### src/rtl/mac_pkg.sv
// Shared types and the extended-operand multiply for the MAC array.
// Build option MAC_SAT_EN selects a saturating accumulator in mac_lane.
package mac_pkg;

    localparam int MAC_DW = 8;
    localparam int PW = 2 * MAC_DW + 2;

    typedef enum logic {
        IDLE,
        ACC
    } acc_state_e;

    // Each operand gains one bit so signed and unsigned share one signed multiplier.
    function automatic logic signed [PW-1:0] mul_ext(
        input logic [MAC_DW-1:0] a,
        input logic              a_sgn,
        input logic [MAC_DW-1:0] w,
        input logic              w_sgn
    );
        logic signed [MAC_DW:0] ax;
        logic signed [MAC_DW:0] wx;
        ax = $signed({a_sgn & a[MAC_DW-1], a});
        wx = $signed({w_sgn & w[MAC_DW-1], w});
        return ax * wx;
    endfunction

endpackage

### src/rtl/mac_acc_array_lane.sv
// One lane of the MAC array: product register, accumulator and result register.
// With MAC_SAT_EN the accumulator clamps and reports a sticky overflow.
module mac_lane
    import mac_pkg::*;
#(
    parameter int ACCW = 2 * MAC_DW + 8
) (
    input  logic              clk,
    input  logic              rst_n,
    input  logic              en,
    input  logic [MAC_DW-1:0] a,
    input  logic [MAC_DW-1:0] w,
    input  logic              a_sgn,
    input  logic              w_sgn,
    input  logic              beat,
    input  logic              start,
    input  logic              last,
    output logic [ACCW-1:0]   q,
    output logic              ovf
);

    logic signed [PW-1:0]   prod;
    logic signed [ACCW-1:0] acc;
    logic signed [ACCW-1:0] pext;
    logic signed [ACCW-1:0] base;
    logic signed [ACCW-1:0] acc_nx;

    always_ff @(posedge clk or negedge rst_n) begin
        if (!rst_n) begin
            prod <= '0;
        end else if (en) begin
            prod <= mul_ext(a, a_sgn, w, w_sgn);
        end
    end

    assign pext = ACCW'(prod);
    assign base = start ? '0 : acc;

`ifdef MAC_SAT_EN
    logic signed [ACCW:0] sum;
    logic                 clamp;
    logic                 ovf_acc;
    logic                 ovf_nx;

    assign sum   = {base[ACCW-1], base} + {pext[ACCW-1], pext};
    // Top two bits disagree only when the true sum left the ACCW range.
    assign clamp = sum[ACCW] != sum[ACCW-1];
    assign acc_nx = !clamp ? sum[ACCW-1:0]
                  : sum[ACCW] ? {1'b1, {(ACCW-1){1'b0}}}
                  : {1'b0, {(ACCW-1){1'b1}}};
    assign ovf_nx = (start ? 1'b0 : ovf_acc) | clamp;

    always_ff @(posedge clk or negedge rst_n) begin
        if (!rst_n) begin
            ovf_acc <= 1'b0;
            ovf     <= 1'b0;
        end else if (en && beat) begin
            ovf_acc <= ovf_nx;
            if (last) begin
                ovf <= ovf_nx;
            end
        end
    end
`else
    assign acc_nx = base + pext;
    assign ovf    = 1'b0;
`endif

    always_ff @(posedge clk or negedge rst_n) begin
        if (!rst_n) begin
            acc <= '0;
            q   <= '0;
        end else if (en && beat) begin
            acc <= acc_nx;
            if (last) begin
                q <= acc_nx;
            end
        end
    end

endmodule

### src/rtl/mac_acc_array.sv
// Multi-lane pipelined MAC with burst accumulation and valid/ready on both sides.
// Define MAC_SAT_EN for saturating accumulation with per-lane ovf flags.
module mac_acc_array
    import mac_pkg::*;
#(
    parameter int DW    = MAC_DW,
    parameter int LANES = 4,
    parameter int ACCW  = 2 * DW + 8
) (
    input  logic                  clk,
    input  logic                  rst_n,
    input  logic                  in_valid,
    output logic                  in_ready,
    input  logic [LANES*DW-1:0]   A,
    input  logic [LANES*DW-1:0]   W,
    input  logic                  Asigned,
    input  logic                  Wsigned,
    input  logic                  acc_clr,
    input  logic                  acc_last,
    output logic                  out_valid,
    input  logic                  out_ready,
    output logic [LANES*ACCW-1:0] Q,
    output logic [LANES-1:0]      ovf
);

    logic                en;
    logic                v1;
    logic                v2;
    logic                as1;
    logic                ws1;
    logic                clr1;
    logic                clr2;
    logic                last1;
    logic                last2;
    logic [LANES*DW-1:0] a1;
    logic [LANES*DW-1:0] w1;
    logic                start;
    acc_state_e          state;
    acc_state_e          state_nx;

    // A result parked at the output stalls the whole pipe.
    assign en       = !(out_valid && !out_ready);
    assign in_ready = en;

    always_ff @(posedge clk or negedge rst_n) begin
        if (!rst_n) begin
            v1    <= 1'b0;
            a1    <= '0;
            w1    <= '0;
            as1   <= 1'b0;
            ws1   <= 1'b0;
            clr1  <= 1'b0;
            last1 <= 1'b0;
            v2    <= 1'b0;
            clr2  <= 1'b0;
            last2 <= 1'b0;
        end else if (en) begin
            v1    <= in_valid;
            a1    <= A;
            w1    <= W;
            as1   <= Asigned;
            ws1   <= Wsigned;
            clr1  <= acc_clr;
            last1 <= acc_last;
            v2    <= v1;
            clr2  <= clr1;
            last2 <= last1;
        end
    end

    always_ff @(posedge clk or negedge rst_n) begin
        if (!rst_n) begin
            state <= IDLE;
        end else begin
            state <= state_nx;
        end
    end

    always_comb begin
        state_nx = state;
        start    = v2 && (clr2 || state == IDLE);
        if (en && v2) begin
            state_nx = last2 ? IDLE : ACC;
        end
    end

    always_ff @(posedge clk or negedge rst_n) begin
        if (!rst_n) begin
            out_valid <= 1'b0;
        end else if (en) begin
            out_valid <= v2 && last2;
        end
    end

    for (genvar i = 0; i < LANES; i++) begin : g_lane
        mac_lane #(
            .ACCW(ACCW)
        ) u_lane (
            .clk  (clk),
            .rst_n(rst_n),
            .en   (en),
            .a    (a1[i*DW +: DW]),
            .w    (w1[i*DW +: DW]),
            .a_sgn(as1),
            .w_sgn(ws1),
            .beat (v2),
            .start(start),
            .last (last2),
            .q    (Q[i*ACCW +: ACCW]),
            .ovf  (ovf[i])
        );
    end

endmodule

### config.mk
export PLATFORM = ihp-sg13g2
export DESIGN_NAME = mac_acc_array
export DESIGN_NICKNAME = d
export VERILOG_FILES = /design/src/rtl/mac_pkg.sv /design/src/rtl/mac_acc_array_lane.sv /design/src/rtl/mac_acc_array.sv
export SDC_FILE = /design/constraint.sdc
export NUM_CORES = 2
export LEC_CHECK = 0
export BUFFER_PORTS_ARGS = -buffer_cell sg13g2_buf_2
export CELL_PAD_IN_SITES_DETAIL_PLACEMENT = 1
export CELL_PAD_IN_SITES_GLOBAL_PLACEMENT = 2
export CORE_AREA = 20 20 476 388
export CTS_CLUSTER_DIAMETER = 200
export DETAILED_ROUTE_END_ITERATION = 10
export DIE_AREA = 0 0 496 408
export PLACE_DENSITY = 0.83
export SLEW_MARGIN = 20
export SYNTH_ARGS = -nofsm -noshare
export SYNTH_HDL_FRONTEND = slang
export SYNTH_HIERARCHICAL = 1
export SYNTH_SLANG_ARGS = --single-unit
export TNS_END_PERCENT = 1
### constraint.sdc
create_clock -name clk -period 3 [get_ports clk]
set_input_delay 0 -clock clk [delete_from_list [all_inputs] [get_ports clk]]
set_output_delay 0 -clock clk [all_outputs]
set_load 0.05 [all_outputs]
# Yosys cells after proc, flatten, opt, wreduce, memory -nomap -nowiden
# Index checks and enable logic that the tools add are counted.
# Widths: inputs -> output; s select.
[classes]
addsub = 4
n_mul = 4
div = 0
n_lt_le_gt_ge = 0
eq_ne = 0
shifts = 0
mux = 5
n_bitwise = 9
n_reduce_logical = 8
[ops]
columns = ["op", "count"]
rows = [
  ["$add 24x18->24", 4],
  ["$mux 24", 4],
  ["$mul 9x9->18", 4],
  ["$and 1x1->1", 8],
  ["$logic_and 1x1->1", 4],
  ["$logic_not 1->1", 2],
  ["$reduce_and 2->1", 1],
  ["$logic_or 1x1->1", 1],
  ["$mux 1", 1],
  ["$not 1->1", 1],
]
[totals]
ff_bits = 338
latch_bits = 0
ram_bits = 0
rom_bits = 0
in_bits = 72
output_inout_bits = 102
wordCells = 54
memories = 0

# Longest topological paths before layout
[depth]
word_depth = 5
mapped_depth = 20
depth_no_buf = 16

# Modules after synthesis
# The synthesis kept the hierarchy.
[modules_own_cells]
columns = ["module", "instances", "cells_per_inst", "area_per_inst_um2", "seq_area_each_um2"]
rows = [
  ["mac_lane", 4, 1290, 15248.6, 3184.3],
  ["mac_acc_array", 1, 166, 5232.7, 3625.2],
]

# Worst setup path before layout
# No wires, ideal clock.
[synth_timing]
path_kind = "reg2reg"
startpoint = "register w1[1]"
endpoint = "register g_lane[0].u_lane.prod[14]"
arrival_time_ps = 2392
t_required_ps = 2879
path_slack_ps = 487
path_stages_with_launch = 19
n_path_buf = 4
synth_period_minus_slack_ps = 2513
cell_sequence = "dfrbpq_1 -> buf_8 -> buf_4 -> nand2_1 -> o21ai_1 -> buf_2 -> xnor2_1 -> xnor2_1 -> xnor2_1 -> mux2_1 -> and2_1 -> a221oi_1 -> a21o_1 -> buf_1 -> nor4_1 -> a221oi_1 -> a21oi_2 -> and4_1 -> or3_1"
[synth_via]
elab_chain_cells = 1
[synth_rtl]
columns = ["element", "line", "rtl"]
rows = [
  ["from (decl)", "mac_acc_array.sv:36", "logic [LANES*DW-1:0] w1;"],
  ["from (signal assigned)", "mac_acc_array.sv:49", "w1 <= '0;"],
  ["from (signal assigned)", "mac_acc_array.sv:60", "w1 <= W;"],
  ["$mul 9x9->18", "mac_pkg.sv:24", "return ax * wx;"],
  ["to (signal assigned)", "mac_acc_array_lane.sv:32", "prod <= mul_ext(a, a_sgn, w, w_sgn);"],
  ["to (decl)", "mac_acc_array_lane.sv:22", "logic signed [PW-1:0] prod;"],
]
# Every way passes these cells.
# A chain may end at the register's enable or synchronous reset.

# Final worst setup path
[layout_timing]
startpoint = "register w1[19]"
endpoint = "register g_lane[2].u_lane.prod[14]"
[layout_via]
elab_chain_cells = 1
[layout_rtl]
columns = ["element", "line"]
rows = [
  ["$mul 9x9->18", "mac_pkg.sv:24"],
  ["to (signal assigned)", "mac_acc_array_lane.sv:32"],
  ["to (decl)", "mac_acc_array_lane.sv:22"],
]
# Every way passes these cells.

==> impl_metrics.py <==
metrics = {
    "timing": {
        "timing.final.hold_violations": 0,
        "fin_worst_skew_ns": 0.0131,
        "timing.final.setup_violations": 0,
        "max_freq_mhz": 349,
        "min_period_ns": 2.86,
        "final_max_slew_viol_count": 0,
        "max_transition_margin_pct": 80.7,
        "hold-worst-slack_ns": 0.198,
        "tns_ns": 0,
        "grt_setup_unrepaired": "true",
        "max_slew.worst_pin.slew_ns": 0.484,
        "final_period_util_pct": 95.4,
        "pins_over_their_fanout_limit": 0,
    },
    "synth": {
        "predominant_post_synthesis_flop_cell": "dfrbpq_1",
        "ys_seq_elements": 334,
        "synth_top_area_share_pct": 24.7,
        "synthesis.yosys.warnings": 7,
        "synth_top_cell_by_area": "dfrbpq_1",
        "synthCells": 5326,
        "synth.distinct_cells": 35,
        "syn-cell-area_um2": 66200,
        "yosys-top-cells-count": "nand2_1, o21ai_1, xnor2_1",
        "synthTopCellsByArea": "dfrbpq_1, xnor2_1, o21ai_1",
        "synthesis.area_per_instance_um2": 12.4,
        "synth-seq-area-share_pct": 24.7,
        "synthMostInstantiatedCell": "nand2_1",
        "mappedNetlistNets": 5398,
    },
    "routing": {
        "vias": 37612,
        "firstDrtPassIters": 5,
        "routed_wl_mm": 164,
        "routedWlPerCell_um": 27.6,
        "drcViolationCount": 0,
        "drtAntennaViolNets": 0,
        "detail_route.vias_per_cell": 6.34,
        "first_iteration_detailed_routing_drc_count": 1797,
    },
    "grt": {
        "grt_antenna_before_repair": 0,
        "grt_start_max_net_pins": 9,
        "grt_pass1_vias": 38495,
        "grt_pass1_wl_mm": 251,
        "grt_use_total_pct": 9.98,
        "grt_remaining_overflow": 0,
    },
    "worst_setup_path": {
        "worst_setup_startpoint": "w1[19]",
        "worst_ep_required_time_ns": 3.18,
        "timing.critical_path.max_delay_family": "XOR/XNOR gates",
        "launching_point_of_the_worst_reg2reg_path": "w1[19]",
        "cp_cell_sequence": "buf_4 -> buf_2 -> buf_1 -> nand2_1 -> xnor2_1 -> xnor2_1 -> xnor2_1 -> xnor2_1 -> xor2_1 -> xor2_1 -> and3_1 -> nor2_1 -> a221oi_1 -> buf_2 -> a21oi_2 -> and4_1 -> or3_1",
        "critical_path_cell_count": 17,
        "worst_r2r_endpoint": "g_lane[2].u_lane/prod[14]",
        "setup.worst_path.end": "g_lane[2].u_lane/prod[14]",
        "worst_ep_arrival_time_ns": 3.04,
        "crit_type": "flop to flop",
        "crit_path_end_kind": "flop",
        "critical-path-slowest-cell": "dfrbpq_2",
        "critical_path.n_buffers_inverters": 4,
        "timing.critical_path.fanout_max": 8,
        "worst_path_largest_cell_delay_ns": 0.22,
        "timing.critical_path.from_type": "flop",
        "regToRegSetupSlack_ns": 0.14,
        "worst_r2r_path_depth": 17,
        "most_common_cell_on_crit_path": "xnor2_1",
    },
    "placed_design": {
        "detailed_place_hpwl_mm": 128,
        "portBuffers": 169,
        "global_placement_routability_congestion": 0.493,
    },
    "floorplanning": {
        "placeable_core_area_um2": 165000,
        "die_area_um2": 202000,
        "floorplan.tapcells": 0,
        "num_rows": 96,
        "die_y_um": 408,
        "floorplan.initialDensity_pct": 40.1,
        "chipWidth_um": 496,
        "boundaryPins": 174,
    },
    "clock_tree": {
        "cts.htree.levels": 3,
        "cts_tree": "done",
        "cts-root-to-sink-buffers": 3,
        "cts_inserted_buffers": 51,
        "insertion_delay_ns": 0.30,
        "worst_setup_hold_path_clk_slew_ns": 0.03,
        "root_cell_of_the_clock_tree": "buf_16",
        "cts_num_sinks": 334,
    },
    "finish": {
        "design.final.nets": 6000,
        "drive_above_1_share_pct": 7.63,
        "final.fill_count": 12347,
        "antenna-diode-count": 0,
        "area_growth_syn_to_layout_pct": 10.4,
    },
    "worst_hold_path": {
        "min-delay-path-class": "input pin to async pin",
    },
    "run_status": {
        "status": "completed",
    },
    "flow_run": {
        "cap_viol_max_count": 0,
    },
}
-- routing by layer --
metal	wire length, um	global-route usage (%)	share of wire, %	up-vias
Metal1	-	-	-	19583
Metal2	84000	22.8	51	17518
Metal3	75800	17.3	46	495
Metal4	3580	0.297	2.2	16
Metal5	360	0.0636	0.22	-
-- worst register-to-register path, stage by stage (launching register included) --
cell and delay, ns:
dfrbpq_2 0.22, buf_4 0.14, buf_2 0.14, buf_1 0.14, nand2_1 0.11, xnor2_1 0.13, xnor2_1 0.15, xnor2_1 0.13
xnor2_1 0.20, xor2_1 0.22, xor2_1 0.22, and3_1 0.20, nor2_1 0.09, a221oi_1 0.17, buf_2 0.13, a21oi_2 0.10
and4_1 0.11, or3_1 0.14
-- worst min-delay path by stage --
stage,from,endpoint,slack (ns),cells past startpoint
after floorplan,rst_n,a1[0],0.1,0
after global placement,A[16],a1[16],0.19,2
after detailed placement,acc_last,last1,0.19,2
after CTS,rst_n,g_lane[2].u_lane/q[17],0.14,2
after global routing,W[21],w1[21],0.15,3
final,rst_n,w1[21],0.20,2
-- logic make-up (layout without fill, tap and decap cells) --
kind of cell | after synthesis | after routing | synth area share (%)
AOI/OAI and AO/OA | 1393 | 1393 | 21.0
and+or+nand+nor | 2157 | 2157 | 27.7
muxes | 142 | 142 | 3.89
buffers and inverters | 660 | 1268 | 8.71
other | 4 | 4 | 0.0438
xor gates and xnor gates | 636 | 636 | 13.9
DFF | 334 | 334 | 24.7
-- placed cells by master, fill, tap and decap left out, drive strengths merged, types with 160 or more instances in the layout --
cell and n:
xnor2 480, nand2 724, dfrbpq 334, buf 1002, nor2 412, inv 197
a21oi 437, nor3 188, nand3 160, o21ai 596
-- layout make-up --
| cell class | count | area [um^2] | area share [%] |
|---|---|---|---|
| sequential | 334 | 16400 | 22.4 |
| timing repair buffer | 1014 | 8830 | 12.1 |
| tie | 4 | 29.0 | 0.0397 |
| inverter | 195 | 1060 | 1.45 |
| multi-input combinational | 4328 | 44200 | 60.5 |
| clock inverter | 2 | 10.9 | 0.0149 |
| clock buffer | 57 | 2590 | 3.54 |
-- metrics by stage --
step / instances / cell area, um^2 / utilization, % / setup slack, ns
2_1_floorplan: 5326 / 66200 / - / 0.487
3_3_place_gp: 5646 / 67700 / 40.9 / 0.0390
3_5_place_dp: 5646 / 67700 / 40.9 / -0.0693
4_1_cts: 5775 / 71400 / 43.2 / -0.0164
5_1_grt: 5934 / 73100 / 44.2 / -0.0599
6_report: 5934 / 73100 / 44.2 / 0.138
-- sequential cells by signal, indices dropped and copies added (netlist names) --
name,count
last1,1
w1,32
state,1
v2,1
a1,32
g_lane.u_lane/prod,68
last2,1
g_lane.u_lane/q,96
clr1,1
v1,1
as1,1
clr2,1
ws1,1
out_valid,1
g_lane.u_lane/acc,96
-- repair_timing --
| item | in CTS | in global routing |
|---|---|---|
| pin swaps | 1 | 115 |
| hold endpoints to repair | 69 | 0 |
| gates resized for setup | 1 | 104 |
| setup buffers | 1 | 159 |
| endpoints found under the setup margin | 8 | 30 |
| hold buffers | 69 | 0 |
Power is left out: the tool's default activity adds up to more than one toggle a clock period on the data nets, which glitch-free logic cannot reach.
